$ cat src/rtl/shift_cmd_sequencer_pkg.sv
// Shared definitions for the shift command sequencer: op encodings that
// match the downstream {s1,s0} mode selects, and the controller states.
package shift_cmd_pkg;

    localparam logic [1:0] OP_NOP  = 2'b00;
    localparam logic [1:0] OP_SHR  = 2'b01;
    localparam logic [1:0] OP_SHL  = 2'b10;
    localparam logic [1:0] OP_LOAD = 2'b11;

    typedef enum logic [1:0] {
        ST_IDLE = 2'd0,
        ST_RUN  = 2'd1,
        ST_DONE = 2'd2
    } state_t;

endpackage

$ cat src/rtl/shift_cmd_sequencer_if.sv
// Command channel into the shift command sequencer.
//
// Handshake: a command transfers on a rising clk edge where cmd_valid and
// cmd_ready are both high. The issuer must hold cmd_valid and the cmd_op /
// cmd_cnt / cmd_data fields stable until that edge; while cmd_ready is low
// the command is not consumed. cmd_ready never depends on cmd_valid.
interface shift_cmd_sequencer_if #(
    parameter int WIDTH = 4,
    parameter int CNT_W = 3
) ();

    logic             cmd_valid;
    logic             cmd_ready;
    logic [1:0]       cmd_op;
    logic [CNT_W-1:0] cmd_cnt;
    logic [WIDTH-1:0] cmd_data;

    modport master (
        output cmd_valid,
        output cmd_op,
        output cmd_cnt,
        output cmd_data,
        input  cmd_ready
    );

    modport slave (
        input  cmd_valid,
        input  cmd_op,
        input  cmd_cnt,
        input  cmd_data,
        output cmd_ready
    );

endinterface

$ cat src/rtl/shift_cmd_sequencer_bitbuf.sv
// Loadable rotate buffer holding the LOAD word or the serial fill pattern.
// It exposes its next value so the sequencer can register the bit that
// the downstream register will consume in the following cycle.
module shift_cmd_bitbuf #(
    parameter int WIDTH = 4
) (
    input  logic             clk,
    input  logic             rst,
    input  logic             load,
    input  logic [WIDTH-1:0] load_data,
    input  logic             rot_r,
    input  logic             rot_l,
    output logic [WIDTH-1:0] data_next,
    output logic             lsb_next,
    output logic             msb_next
);

    logic [WIDTH-1:0] data_q;
    logic [WIDTH-1:0] data_d;

    // Next buffer value: load wins, otherwise rotate one place or hold.
    always_comb begin
        data_d = data_q;
        if (load) begin
            data_d = load_data;
        end else if (rot_r) begin
            data_d = {data_q[0], data_q[WIDTH-1:1]};
        end else if (rot_l) begin
            data_d = {data_q[WIDTH-2:0], data_q[WIDTH-1]};
        end
    end

    // Buffer register, cleared by reset so an abandoned command leaves nothing.
    always_ff @(posedge clk) begin
        if (rst) begin
            data_q <= '0;
        end else begin
            data_q <= data_d;
        end
    end

    assign data_next = data_d;
    assign lsb_next  = data_d[0];
    assign msb_next  = data_d[WIDTH-1];

endmodule

$ cat src/rtl/shift_cmd_sequencer.sv
// Command-driven controller for a universal shift register. Each accepted
// command becomes a sequence of registered {s1,s0}/I_par/serial-bit
// cycles, followed by a one-cycle done pulse.
module shift_cmd_sequencer
    import shift_cmd_pkg::*;
#(
    parameter int WIDTH = 4,
    parameter int CNT_W = 3
) (
    input  logic                  clk,
    input  logic                  rst,
    shift_cmd_sequencer_if.slave  cmd,
    output logic                  s1,
    output logic                  s0,
    output logic [WIDTH-1:0]      I_par,
    output logic                  MSB_in,
    output logic                  LSB_in,
    output logic                  busy,
    output logic                  done,
    output state_t                state_dbg
);

    state_t           state_q, state_d;
    logic [1:0]       op_q, op_d;
    logic [CNT_W-1:0] rem_q, rem_d;

    logic [1:0]       s_q, s_d;
    logic [WIDTH-1:0] i_par_q, i_par_d;
    logic             msb_in_q, msb_in_d;
    logic             lsb_in_q, lsb_in_d;
    logic             busy_q, busy_d;
    logic             done_q, done_d;
    logic             cmd_ready_q, cmd_ready_d;

    logic             buf_load, buf_rot_r, buf_rot_l;
    logic [WIDTH-1:0] buf_next;
    logic             buf_lsb_next, buf_msb_next;
    logic             accept;
    logic             is_shift;

    shift_cmd_bitbuf #(.WIDTH(WIDTH)) u_bitbuf (
        .clk       (clk),
        .rst       (rst),
        .load      (buf_load),
        .load_data (cmd.cmd_data),
        .rot_r     (buf_rot_r),
        .rot_l     (buf_rot_l),
        .data_next (buf_next),
        .lsb_next  (buf_lsb_next),
        .msb_next  (buf_msb_next)
    );

    // Next-state logic: accept in IDLE, count down actions in RUN, one DONE cycle.
    always_comb begin
        state_d   = state_q;
        op_d      = op_q;
        rem_d     = rem_q;
        buf_load  = 1'b0;
        buf_rot_r = 1'b0;
        buf_rot_l = 1'b0;
        accept    = cmd.cmd_valid && cmd_ready_q && (state_q == ST_IDLE);
        is_shift  = (cmd.cmd_op == OP_SHR) || (cmd.cmd_op == OP_SHL);
        case (state_q)
            ST_IDLE: begin
                if (accept) begin
                    buf_load = 1'b1;
                    op_d     = cmd.cmd_op;
                    if (cmd.cmd_op == OP_LOAD) begin
                        rem_d = CNT_W'(1);
                    end else if (is_shift) begin
                        rem_d = cmd.cmd_cnt;
                    end else begin
                        rem_d = '0;
                    end
                    if ((cmd.cmd_op == OP_NOP) || (is_shift && (cmd.cmd_cnt == '0))) begin
                        state_d = ST_DONE;
                    end else begin
                        state_d = ST_RUN;
                    end
                end
            end
            ST_RUN: begin
                buf_rot_r = (op_q == OP_SHR);
                buf_rot_l = (op_q == OP_SHL);
                rem_d     = rem_q - CNT_W'(1);
                if (rem_q <= CNT_W'(1)) begin
                    state_d = ST_DONE;
                end
            end
            ST_DONE: begin
                state_d = ST_IDLE;
            end
            default: begin
                state_d = ST_IDLE;
            end
        endcase
    end

    // Output values for the coming cycle, decoded from the next state so every output is a flop.
    always_comb begin
        s_d         = 2'b00;
        i_par_d     = '0;
        msb_in_d    = 1'b0;
        lsb_in_d    = 1'b0;
        busy_d      = (state_d != ST_IDLE);
        done_d      = (state_d == ST_DONE);
        cmd_ready_d = (state_d == ST_IDLE);
        if (state_d == ST_RUN) begin
            s_d      = op_d;
            i_par_d  = (op_d == OP_LOAD) ? buf_next : '0;
            msb_in_d = (op_d == OP_SHR) && buf_lsb_next;
            lsb_in_d = (op_d == OP_SHL) && buf_msb_next;
        end
    end

    // State and output registers; reset abandons any command in flight.
    always_ff @(posedge clk) begin
        if (rst) begin
            state_q     <= ST_IDLE;
            op_q        <= OP_NOP;
            rem_q       <= '0;
            s_q         <= 2'b00;
            i_par_q     <= '0;
            msb_in_q    <= 1'b0;
            lsb_in_q    <= 1'b0;
            busy_q      <= 1'b0;
            done_q      <= 1'b0;
            cmd_ready_q <= 1'b0;
        end else begin
            state_q     <= state_d;
            op_q        <= op_d;
            rem_q       <= rem_d;
            s_q         <= s_d;
            i_par_q     <= i_par_d;
            msb_in_q    <= msb_in_d;
            lsb_in_q    <= lsb_in_d;
            busy_q      <= busy_d;
            done_q      <= done_d;
            cmd_ready_q <= cmd_ready_d;
        end
    end

    assign cmd.cmd_ready = cmd_ready_q;
    assign s1            = s_q[1];
    assign s0            = s_q[0];
    assign I_par         = i_par_q;
    assign MSB_in        = msb_in_q;
    assign LSB_in        = lsb_in_q;
    assign busy          = busy_q;
    assign done          = done_q;
    assign state_dbg     = state_q;

endmodule

$ cat src/flat_wrapper.sv
// flat-port wrapper written by rule: the top's interface ports become plain ports
module shift_cmd_sequencer_flat import shift_cmd_pkg::*;
#(
    parameter int WIDTH = 4,
    parameter int CNT_W = 3
)
  (clk, rst, s1, s0, I_par, MSB_in, LSB_in, busy, done, state_dbg, cmd_cmd_valid, cmd_cmd_op, cmd_cmd_cnt, cmd_cmd_data, cmd_cmd_ready);
  shift_cmd_sequencer_if #(.WIDTH(WIDTH), .CNT_W(CNT_W)) cmd_i ();
  input  logic clk;
  input  logic rst;
  output logic s1;
  output logic s0;
  output logic [WIDTH-1:0] I_par;
  output logic MSB_in;
  output logic LSB_in;
  output logic busy;
  output logic done;
  output state_t state_dbg;
  input wire logic [$bits(cmd_i.cmd_valid)-1:0] cmd_cmd_valid;
  input wire logic [$bits(cmd_i.cmd_op)-1:0] cmd_cmd_op;
  input wire logic [$bits(cmd_i.cmd_cnt)-1:0] cmd_cmd_cnt;
  input wire logic [$bits(cmd_i.cmd_data)-1:0] cmd_cmd_data;
  output wire logic [$bits(cmd_i.cmd_ready)-1:0] cmd_cmd_ready;
  assign cmd_i.cmd_valid = cmd_cmd_valid;
  assign cmd_i.cmd_op = cmd_cmd_op;
  assign cmd_i.cmd_cnt = cmd_cmd_cnt;
  assign cmd_i.cmd_data = cmd_cmd_data;
  assign cmd_cmd_ready = cmd_i.cmd_ready;
  shift_cmd_sequencer #(.WIDTH(WIDTH), .CNT_W(CNT_W)) u_core (.clk(clk), .rst(rst), .cmd(cmd_i), .s1(s1), .s0(s0), .I_par(I_par), .MSB_in(MSB_in), .LSB_in(LSB_in), .busy(busy), .done(done), .state_dbg(state_dbg));
endmodule
$ cat config.mk
export PLATFORM = ihp-sg13g2
export DESIGN_NAME = shift_cmd_sequencer_flat
export DESIGN_NICKNAME = d
export VERILOG_FILES = /design/src/rtl/shift_cmd_sequencer_pkg.sv /design/src/rtl/shift_cmd_sequencer_if.sv /design/src/rtl/shift_cmd_sequencer_bitbuf.sv /design/src/rtl/shift_cmd_sequencer.sv /design/src/flat_wrapper.sv
export SDC_FILE = /design/constraint.sdc
export NUM_CORES = 1
export LEC_CHECK = 0
export ABC_AREA = 1
export CAP_MARGIN = 20
export CORE_ASPECT_RATIO = 2
export CORE_UTILIZATION = 25
export CTS_CLUSTER_DIAMETER = 60
export DETAILED_ROUTE_END_ITERATION = 10
export DONT_BUFFER_PORTS = 1
export SLEW_MARGIN = 30
export SYNTH_ARGS = -nofsm -noshare
export SYNTH_HDL_FRONTEND = slang
export SYNTH_SLANG_ARGS = --single-unit
$ cat constraint.sdc
create_clock -name clk -period 1.15 [get_ports clk]
set_clock_uncertainty 0.05 [all_clocks]
set_input_delay 0.0575 -clock clk [delete_from_list [all_inputs] [get_ports clk]]
set_output_delay 0.0575 -clock clk [all_outputs]
set_load 0.01 [all_outputs]
==> results of run 1 <==
## final timing paths
path | from | to | depth (start not counted)
max | u_core.op_q[1] | u_core.I_par[0] | 8
min | cmd_cmd_cnt[1] | u_core.rem_q[1] | 4
max reg2reg | u_core.op_q[1] | u_core.I_par[0] | 8
min reg2reg | u_core.rem_q[0] | u_core.rem_q[0] | 2
## worst register-to-register path, stage delays in order (launching register included)
cell and delay [ns]:
sg13g2_dfrbpq_1 0.21, sg13g2_inv_1 0.07, sg13g2_nor2_2 0.06, sg13g2_buf_1 0.11, sg13g2_nand3_1 0.09, sg13g2_nand3_1 0.06
sg13g2_a21oi_1 0.12, sg13g2_buf_1 0.10, sg13g2_nor2_1 0.05
## metrics by stage
step	setup slack [ns]	total power, uW
CTS	0.0369	1540
finish	0.102	1540
global route	0.00188	1600
floorplan	0.185	1150
detailed placement	-0.00231	1190
global placement	0.0400	1190
## synth_stat cells
cell / number / area, um^2
sg13g2_dfrbpq_1: 21 / 1030
sg13g2_inv_1: 19 / 103
sg13g2_nand2_1: 19 / 138
sg13g2_nand3_1: 17 / 154
sg13g2_nor2_1: 17 / 123
sg13g2_a21oi_1: 9 / 81.6
sg13g2_o21ai_1: 8 / 72.6
sg13g2_nand2_2: 6 / 65.3
sg13g2_nand2b_1: 4 / 36.3
sg13g2_nor2_2: 4 / 43.5
sg13g2_buf_2: 2 / 18.1
sg13g2_a21o_1: 1 / 12.7
sg13g2_a22oi_1: 1 / 10.8
sg13g2_buf_1: 1 / 7.26
sg13g2_inv_2: 1 / 7.26
sg13g2_inv_4: 1 / 10.9
sg13g2_nor2b_1: 1 / 9.07
sg13g2_nor3_1: 1 / 9.07
sg13g2_tiehi: 1 / 7.26
sg13g2_xnor2_1: 1 / 14.5
## power groups by stage
stage                     clock network, uW  registers (uW)  logic (uW)
after floorplan                           0            1050        99.5
after global placement                    0            1050         133
after detailed placement                  0            1060         133
after CTS                               354            1040         144
after global routing                    386            1050         173
final                                   345            1040         152
## registers in the layout (all words and copies together), names as in the netlist
| signal | flops |
|---|---|
| u_core.u_bitbuf.data_q | 4 |
| u_core.op_q | 2 |
| u_core.I_par | 4 |
| u_core.busy | 1 |
| u_core.cmd.cmd_ready | 1 |
| u_core.MSB_in | 1 |
| u_core.state_dbg | 2 |
| u_core.rem_q | 3 |
| u_core.LSB_in | 1 |
| u_core.s_q | 2 |
## timing repair
item / in CTS / in global routing
pin swaps: 1 / 2
gates resized for setup: 0 / 7
hold endpoints to repair: 15 / 0
setup endpoints to repair: 1 / 11
hold buffers: 3 / 0
setup buffers: 1 / 4
## cells by family after synthesis
kind of cell	share of synthesized area (%)
AO/OA/AOI/OAI	9.10
XOR/XNOR	0.743
buffers and inverters	7.52
flip-flops	52.6
other	0.371
AND/OR/NAND/NOR	29.6
## area by class of cell
cell class              count  area, um^2
clock buffers               5        72.6
tie cells                  21         152
inverters                  21         123
repair buffers             23         209
clock inverters             3        16.3
fillers                   533        5100
multi-input cells          89         782
flip-flops and latches     21        1030
## per-layer routing
layer	wire length, um	up-vias	track usage [%]	share of wire (%)
Metal1	-	515	-	-
Metal2	2930	385	13.1	75
Metal3	927	11	3.38	24
Metal4	47	0	0	1.2
Metal5	0	-	0	0
==> summary.md, run 1 <==
| Metric | Value |
|---|---|
| Status | finished clean |
| Hpwl dp | ~3.3 mm |
| Hold WS | between 0.002 and 0.003 ns |
| Cell at the root of the clock tree | sg13g2_buf_4 |
| Setup slack, reg-to-reg | slightly above 0.1 ns |
| Post-layout instance count excluding filler cells | 183 |
| Number of cells in the design after placement | 166 |
| Hold crit path type | input port to register |
| I/O pin count | 25 |
| Placed standard-cell area | roughly 2200 um^2 |
| Crit-path max FO | 4 |
| Power density over cell area | 645 nW/um^2 |
| Total routing resource utilization after global routing | under 10% |
| Total vias in the final route | 911 |
| Detail Route Antenna Nets | 0 |
| Post-route DRC | 0 |
| Die span in x | 97.5 um |
| Detailed Route WL | 3.91 mm |
| Slowest Stage Delay on Critical Path | 0.21 ns |
| Max VDD drop | roughly 1.7 mV |
| Count of buffers from port buffering | 0 |
| Family with the most delay on the worst path | buffers and inverters |
| Highest-count cells in the layout ignoring fill and taps | sg13g2_inv_1 (21), sg13g2_tiehi (21), sg13g2_nand2_1 (19), sg13g2_buf_1 (18), sg13g2_dfrbpq_1 (18) |
| Level count of the clock H-tree | 2 |
| Syn Area/Cell | approximately 14 um^2 |
| TritonCTS clock tree | done |
| Buffer levels on the longest clock path | 2 |
| Ant. Diodes | 0 |
| Antenna violations before repair | 0 |
| Internal portion of total power | 1250 uW |
| Global route total overflow | 0 |
| Standard cell with the maximum stage delay on the critical path | sg13g2_dfrbpq_1 |
| Total clock buffers created by CTS | 5 |
| Die Outline Area | roughly 16000 um^2 |
| Later-pin clock latency in the skew report | 0.19 ns |
| Core occupancy in the finished layout | a little under a third |
| RSZ-0062 raised after global routing | false |
| Final-stage net count | 194 |
| Chip Height | 160 um |
| Synthesis-to-finish area growth | 22.3% |
| Largest net degree at the start of global routing | 11 |
| Critical path data required time | 1.17 ns |
| Clock slew seen by the registers of the worst setup and hold paths | ~0.05 ns |
| Sink count of the clock tree | 21 |
| Total negative slack | 0 ns |
| Net switching component of the power | 288 uW |
| Sequential Power Share | 67.8% |
| Share of final-layout standard cells stronger than drive strength 1 | 13.7% |
| Initial core utilization | 26.1% |
| Max-cap violations | 0 |
| Count of pins over their slew limit | 0 |
| Post-route clock period utilization | 91.1% |
| Part of the total power dissipated in combinational logic | 9.8% |
| Post-layout minimum cycle time | 1.05 ns |
| Register bit count reported by yosys | 21 |
| Routed length per placed instance | about 21 um |
| Final Hold Violating Endpoints | 0 |
| Last weighted congestion value of the routability-driven placer | 0.463 |
| Total number of yosys warnings | 1 |
| Global-route wire length before repair | slightly below 6 mm |
| Switching share of total power | between 10% and 20% |
| Critical Path AT | between 1 and 1.5 ns |
| Site row count | 32 |
| Clock network power share | 22.4% |
| Tap cell count | 0 |
| Number of global-route vias before repair | between 800 and 900 |
| Max-fanout violation count | 0 |
| Area of the core | 7490 um^2 |
| Cell area after synthesis | just under 2000 um^2 |
| Worst slew margin relative to its limit | between 90 and 100% |
| Critical path launch point type | register |
| Detailed-routing iteration count for the pre-antenna-repair pass | 4 |
| Crit path cell chain | inv_1, nor2_2, buf_1, nand3_1, nand3_1, a21oi_1, buf_1, nor2_1 |
| Reported leakage power | 0.320 uW |
| Highest Clock Rate | 954 MHz |
| Sum of buffers and inverters on the critical path | 3 |
| Sequential fraction of the synthesis area | 52.6% |
| Detail-routed via count per cell | 4.98 |
| Post-synthesis cell type count | 20 |
| 1st-iter DRT viols | 59 |
| Number of cells produced by synthesis | 135 |
| Final setup violation count | 0 |
| Final std cell area, no fill | around 2400 um^2 |
| Category of the critical setup timing path | register to register |
| Worst slew pin tran | 0.177 ns |
| Type of element capturing the critical path | register |
(Power assumes the default switching activity.)
==> run 2, diff against run 1 <==
- RECOVER_POWER: unset -> 100
- clock period: 1.15 -> 1 ns (I/O delays scaled with it)
==> summary.md, run 2 (synthesis gave the netlist of run 1 again) <==
| Metric | Value |
|---|---|
| Tap cell count | 0 (unchanged) |
| R2R cell count | 9 (+1) |
| Share of final-layout standard cells stronger than drive strength 1 | 20.7% (+7.0 points) |
| Initial core utilization | 26.1% (unchanged) |
| Category of the critical setup timing path | register to register |
| TritonCTS clock tree | done |
| I/O pin count | 25 (unchanged) |
| Total power draw | 1820 uW (+18%) |
| Detail Route Antenna Nets | 0 (unchanged) |
| Level count of the clock H-tree | 2 (unchanged) |
| Largest net degree at the start of global routing | 11 (unchanged) |
| Routed length per placed instance | 21.4 um (+0.34%) |
| Sink count of the clock tree | 21 (unchanged) |
| Max-cap violations | 0 (unchanged) |
| Critical Path AT | 1.12 ns (+0.05 ns) |
| Ant. Diodes | 0 (unchanged) |
| Post-route DRC | 0 (unchanged) |
| Setup slack, reg-to-reg | -0.09 ns (-0.20 ns) |
| Internal portion of total power | 1470 uW (+17%) |
| Post-layout minimum cycle time | 1.09 ns (+0.0464 ns) |
| 1st-iter DRT viols | 81 (+37%) |
| Final-stage net count | 219 (+13%) |
| Global route total overflow | 0 (unchanged) |
| Count of filler cells inserted in the layout | 522 (-2.1%) |
| Reported leakage power | 0.305 uW (-4.9%) |
| Metal2 global-route usage | 14.1% (+1.1 points) |
| Clock network power share | 21.7% (-0.7 points) |
| Max-fanout violation count | 1 (+1) |
| Clock slew seen by the registers of the worst setup and hold paths | 0.05 ns (about the same) |
| Area of the core | 7490 um^2 (unchanged) |
| Net switching component of the power | 347 uW (+20%) |
| Total vias in the final route | 1065 (+17%) |
| Detailed Route WL | 4.46 mm (+14%) |
| Buffer levels on the longest clock path | 2 (unchanged) |
| Total negative slack | -0.975 ns (-0.975 ns) |
| Startpoint of the most critical hold path | cmd_cmd_data[0] |
| Synthesis-to-finish area growth | 37.4% |
| Endpoint of the worst register-to-register path | u_core.u_bitbuf.data_q[3] |
| Die span in x | 97.5 um (unchanged) |
| Critical path data required time | 1.03 ns (-0.14 ns) |
| PnR worst setup slack | -0.0945 ns (-0.196 ns) |
| Type of element capturing the critical path | register |
| Status | finished with violations |
| Number of global-route vias before repair | 924 (+4.5%) |
| Core occupancy in the finished layout | 35.9% (+3.9 points) |
| Site row count | 32 (unchanged) |
| Hpwl dp | 3.46 mm (+6.0%) |
| Most common cell after layout, fill and taps aside | sg13g2_buf_1 |
| Metal4 layer usage reported by global route | 0.124% (+0.12 points) |
| Worst slew margin relative to its limit | 89.6% (-3.3 points) |
| Final setup violation count | 16 (+16) |
| Crit-path max FO | 4 (unchanged) |
| Antenna violations before repair | 0 (unchanged) |
| Hold WS | 0.0145 ns (+0.0115 ns) |
| Post-route clock period utilization | 109% (+18 points) |
| Sequential Power Share | 66.0% (-1.8 points) |
| Worst Hold Endpoint | u_core.u_bitbuf.data_q[0] |
| Most congested layer reported by global routing | Metal2 |
| Detail-routed via count per cell | 5.12 (+2.9%) |
| Part of the total power dissipated in combinational logic | 12.4% (+2.6 points) |
| Failing checks | fanout limit, setup timing |
| Detailed-routing iteration count for the pre-antenna-repair pass | 4 (unchanged) |
| Total clock buffers created by CTS | 5 (unchanged) |
| Count of buffers from port buffering | 0 (unchanged) |
| RSZ-0062 raised after global routing | true |
| Last weighted congestion value of the routability-driven placer | 0.466 (+0.54%) |
| Worst setup slack after placement | -0.100 ns (-0.0977 ns) |
| Die Outline Area | 15600 um^2 (unchanged) |
| Count of pins over their slew limit | 0 (unchanged) |
| Highest Clock Rate | 914 MHz (-4.2%) |
| Worst slew pin tran | 0.260 ns (+0.0828 ns) |
| Origin of the critical flop-to-flop path | u_core.state_dbg[1] |
| Chip Height | 160 um (unchanged) |
| Hold Crit Depth | 3 (-1) |
| Highest-count cells in the layout ignoring fill and taps | sg13g2_buf_1 (35), sg13g2_inv_1 (21), sg13g2_tiehi (21), sg13g2_dfrbpq_1 (19), sg13g2_nand3_1 (17) |
| Critical path launch point type | register |
| Hold crit path type | input port to register |
| Power density over cell area | 677 nW/um^2 (+5.0%) |
| Global-route wire length before repair | 6.35 mm (+7.3%) |
| Max VDD drop | 2.50 mV (+47%) |
| Later-pin clock latency in the skew report | 0.19 ns (about the same) |
| Final Hold Violating Endpoints | 0 (unchanged) |
| Total routing resource utilization after global routing | 4.10% (+0.27 points) |
| Switching share of total power | 19.1% (+0.38 points) |
| Metal3 track demand over resource in global routing | 3.43% (+0.048 points) |
| Cell at the root of the clock tree | sg13g2_buf_4 |
[run 2: cell count changes in the layout (fill, tap and decap cells not counted), moves of 2 or more]
cell / before / now
sg13g2_a21oi_2: 0 / 3
sg13g2_nand2_2: 6 / 11
sg13g2_a21oi_1: 9 / 6
sg13g2_nor2_1: 16 / 10
sg13g2_dlygate4sd3_1: 3 / 6
sg13g2_buf_8: 0 / 2
sg13g2_nand2_1: 19 / 14
sg13g2_nor2_2: 5 / 11
sg13g2_buf_1: 18 / 35
sg13g2_buf_2: 0 / 4
[run 2: per-stage QoR]
step	std cells	area, um^2
2_1_floorplan	155	2100
5_1_grt	208	2690
3_3_place_gp	185	2320
3_5_place_dp	185	2320
6_report	208	2690
4_1_cts	199	2520
[run 2: timing repair]
item                       in CTS  in global routing
hold buffers                    4                  2
pin swaps                       4                 12
setup endpoints to repair      17                 17
gates resized for setup         9                 17
hold endpoints to repair       18                 12
setup buffers                   2                  7
[run 2: worst max-delay path: stages (launching register included)]
cell and delay [ns]:
sg13g2_dfrbpq_2 0.20, sg13g2_buf_2 0.08, sg13g2_nor2_2 0.11, sg13g2_nand3_1 0.15
sg13g2_buf_1 0.12, sg13g2_buf_1 0.07, sg13g2_nand3_1 0.05, sg13g2_nand2_2 0.07
sg13g2_nand2_2 0.05, sg13g2_nor2_2 0.03
[run 2: final cells by class]
type / instances / area [um^2] / area share, %
flip-flops and latches: 21 / 1030 / 38.4
clock inverters: 3 / 16.3 / 0.608
multi-input cells: 89 / 838 / 31.2
repair buffers: 48 / 450 / 16.8
inverters: 21 / 123 / 4.59
clock buffers: 5 / 72.6 / 2.70
tie cells: 21 / 152 / 5.68
[run 2: worst max path at each step]
stage,from,endpoint,slack (ns),cells after the start
floorplan,u_core.state_dbg[1],u_core.I_par[1],0.04,7
global placement,u_core.state_dbg[1],u_core.MSB_in,-0.07,7
detailed placement,u_core.state_dbg[1],u_core.rem_q[2],-0.10,8
CTS,u_core.state_dbg[1],u_core.I_par[2],-0.04,8
global route,u_core.state_dbg[1],u_core.LSB_in,-0.17,9
finish,u_core.state_dbg[1],u_core.u_bitbuf.data_q[3],-0.09,9
[run 2: routing by layer]
layer,vias to the layer above,part of all wire (%),wire length [um]
Metal3,41,24,1050
Metal5,-,0,0
Metal4,0,8.5,379
Metal1,567,-,-
Metal2,457,68,3030
[run 2: power by group through the flow]
| stage | clock network (uW) | registers [uW] | logic [uW] |
|---|---|---|---|
| floorplan | 0 | 1210 | 114 |
| global placement | 0 | 1210 | 174 |
| detailed placement | 0 | 1210 | 176 |
| CTS | 407 | 1200 | 194 |
| global route | 437 | 1200 | 251 |
| finish | 394 | 1200 | 225 |
==> run 3, diff against run 2 <==
- ABC_CLOCK_PERIOD_IN_PS: unset -> 1000
- CORE_ASPECT_RATIO: 2 -> 0.9
==> summary.md, run 3 (synthesis gave the netlist of run 1 again) <==
| Metric | Value |
|---|---|
| Status | finished with violations |
| Failing checks | hold timing, setup timing |
| Hold WS | -0.141 ns (-0.155 ns) |
| Tap cell count | 0 (unchanged) |
| Count of buffers from port buffering | 0 (unchanged) |
| Total negative slack | -0.251 ns (+0.724 ns) |
| Site row count | 21 (-34%) |
| Hold Crit Depth | 1 (-2) |
| Final-stage net count | 210 (-4.1%) |
| Highest-count cells in the layout ignoring fill and taps | sg13g2_buf_1 (27), sg13g2_tiehi (21), sg13g2_inv_1 (20), sg13g2_dfrbpq_1 (19), sg13g2_nand3_1 (17) |
| Detail-routed via count per cell | 4.86 (-5.0%) |
| Post-route clock period utilization | 105% (-4.3 points) |
| Hold crit path type | input port to register |
| Clock slew seen by the registers of the worst setup and hold paths | 0.04 ns (about the same) |
| Level count of the clock H-tree | 2 (unchanged) |
| Reported leakage power | 0.306 uW (+0.36%) |
| Most common cell after layout, fill and taps aside | sg13g2_buf_1 |
| Detailed-routing iteration count for the pre-antenna-repair pass | 4 (unchanged) |
| I/O pin count | 25 (unchanged) |
| Worst slew margin relative to its limit | 94.2% (+4.6 points) |
| Synthesis-to-finish area growth | 31.2% |
| PnR worst setup slack | -0.0512 ns (+0.0433 ns) |
| Endpoint of the worst register-to-register path | u_core.I_par[2] |
| Max VDD drop | 5.37 mV (+120%) |
| Highest Clock Rate | 951 MHz (+4.1%) |
| Die span in x | 128 um (+31%) |
| Category of the critical setup timing path | register to register |
| Power density over cell area | 695 nW/um^2 (+2.7%) |
| Origin of the critical flop-to-flop path | u_core.state_dbg[1] |
| Later-pin clock latency in the skew report | 0.19 ns (about the same) |
| Post-route DRC | 0 (unchanged) |
| Number of cells in the design after placement | 179 (-3.2%) |
| Antenna violations before repair | 0 (unchanged) |
| Hpwl dp | 2.78 mm (-20%) |
| Total routing resource utilization after global routing | 3.54% (-0.56 points) |
| Hold_buf cts | 4 (unchanged) |
| 1st-iter DRT viols | 42 (-48%) |
| Global route total overflow | 0 (unchanged) |
| R2R cell count | 8 (-1) |
| Global-route wire length before repair | 5.76 mm (-9.3%) |
| Ant. Diodes | 0 (unchanged) |
| RSZ-0062 raised after global routing | true |
| Share of final-layout standard cells stronger than drive strength 1 | 21.1% (+0.43 points) |
| Setup slack, reg-to-reg | -0.05 ns (+0.04 ns) |
| Max-cap violations | 0 (unchanged) |
| Detail Route Antenna Nets | 0 (unchanged) |
| Worst Hold Endpoint | u_core.state_dbg[1] |
| Routed length per placed instance | 18.8 um (-12%) |
| Critical Path AT | 1.08 ns (-0.04 ns) |
| Critical path data required time | 1.03 ns (about the same) |
| Critical path launch point type | register |
| Final setup violation count | 9 (-7) |
| Die Outline Area | 15200 um^2 (-2.3%) |
| Final Hold Violating Endpoints | 12 (+12) |
| Post-layout minimum cycle time | 1.05 ns (-0.0433 ns) |
| Startpoint of the most critical hold path | rst |
| Count of pins over their slew limit | 0 (unchanged) |
| Buffer levels on the longest clock path | 2 (unchanged) |
| Largest net degree at the start of global routing | 11 (unchanged) |
| Number of global-route vias before repair | 966 (+4.5%) |
| Area of the core | 7350 um^2 (-1.8%) |
| Worst slew pin tran | 0.145 ns (-0.115 ns) |
| TritonCTS clock tree | done |
| Total vias in the final route | 968 (-9.1%) |
| Max-fanout violation count | 0 (-1) |
| Sink count of the clock tree | 21 (unchanged) |
| Last weighted congestion value of the routability-driven placer | 0.460 (-1.2%) |
| Detailed Route WL | 3.73 mm (-16%) |
| Post-layout instance count excluding filler cells | 199 (-4.3%) |
| Cell at the root of the clock tree | sg13g2_buf_4 |
| Type of element capturing the critical path | register |
| Chip Height | 119 um (-26%) |
| Total clock buffers created by CTS | 5 (unchanged) |
| Initial core utilization | 26.6% (+0.48 points) |
| Crit-path max FO | 6 (+2) |
| Total power draw | 1780 uW (-2.0%) |
[run 3: cell count changes in the layout (fill, tap and decap cells not counted), moves of 2 or more]
| cell | previous run | this run |
|---|---|---|
| sg13g2_inv_2 | 2 | 4 |
| sg13g2_buf_1 | 35 | 27 |
| sg13g2_dlygate4sd3_1 | 6 | 4 |
| sg13g2_buf_8 | 2 | 0 |
| sg13g2_buf_2 | 4 | 6 |
[run 3: timing repair]
action	4_1_cts	5_1_grt
setup buffers	2	6
pin swaps	6	5
cloned	0	0
hold endpoints to repair	20	12
resized for setup	14	8
setup endpoints to repair	16	17
[run 3: power breakdown]
group / internal (uW) / switching (uW)
registers: 1180 / 16.7
logic: 83.2 / 116
clock network: 193 / 191
total: 1460 / 324
[run 3: per-stage QoR]
| step | setup slack (ns) | hold slack [ns] | area [um^2] | util (%) |
|---|---|---|---|---|
| 6_report | -0.0512 | -0.141 | 2560 | 34.9 |
| 5_1_grt | -0.134 | -0.154 | 2560 | 34.9 |
| 4_1_cts | -0.0185 | -0.145 | 2490 | 33.9 |
| 3_5_place_dp | -0.0625 | 0.0630 | 2280 | 31.0 |
| 3_3_place_gp | -0.0528 | 0.0622 | 2280 | 31.0 |
| 2_1_floorplan | 0.0354 | 0.125 | 2100 | - |
[run 3: cell type report]
| type | instances | area [um^2] |
|---|---|---|
| multi-input cells | 89 | 824 |
| clock buffers | 5 | 72.6 |
| flip-flops and latches | 21 | 1030 |
| fillers | 498 | 4790 |
| clock inverters | 3 | 16.3 |
| repair buffers | 39 | 345 |
| inverters | 21 | 122 |
| tie cells | 21 | 152 |
[run 3: worst max-delay path by stage]
stage	slack (ns)	depth (start not counted)	endpoint	startpoint
after floorplan	0.04	7	u_core.I_par[1]	u_core.state_dbg[1]
after CTS	-0.02	6	u_core.I_par[1]	u_core.state_dbg[1]
final	-0.05	8	u_core.I_par[2]	u_core.state_dbg[1]
after detailed placement	-0.06	8	u_core.rem_q[0]	u_core.state_dbg[1]
after global placement	-0.05	7	u_core.rem_q[1]	u_core.state_dbg[1]
after global routing	-0.13	7	u_core.u_bitbuf.data_q[2]	u_core.state_dbg[1]
[run 3: worst max-delay path: stages, from the launching register on]
cell and delay (ns):
sg13g2_dfrbpq_2 0.20, sg13g2_buf_2 0.08, sg13g2_nor2_2 0.13, sg13g2_nand2_2 0.10, sg13g2_buf_1 0.08, sg13g2_o21ai_1 0.09, sg13g2_o21ai_1 0.09, sg13g2_nand2_1 0.07
sg13g2_nor2_2 0.04
[run 3: metal layers]
layer | routed length, um | GRT usage, % | up-vias
Metal1 | - | - | 550
Metal2 | 2050 | 8.84 | 400
Metal3 | 1590 | 5.65 | 18
Metal4 | 92 | 0 | 0
Metal5 | 0 | 0 | -
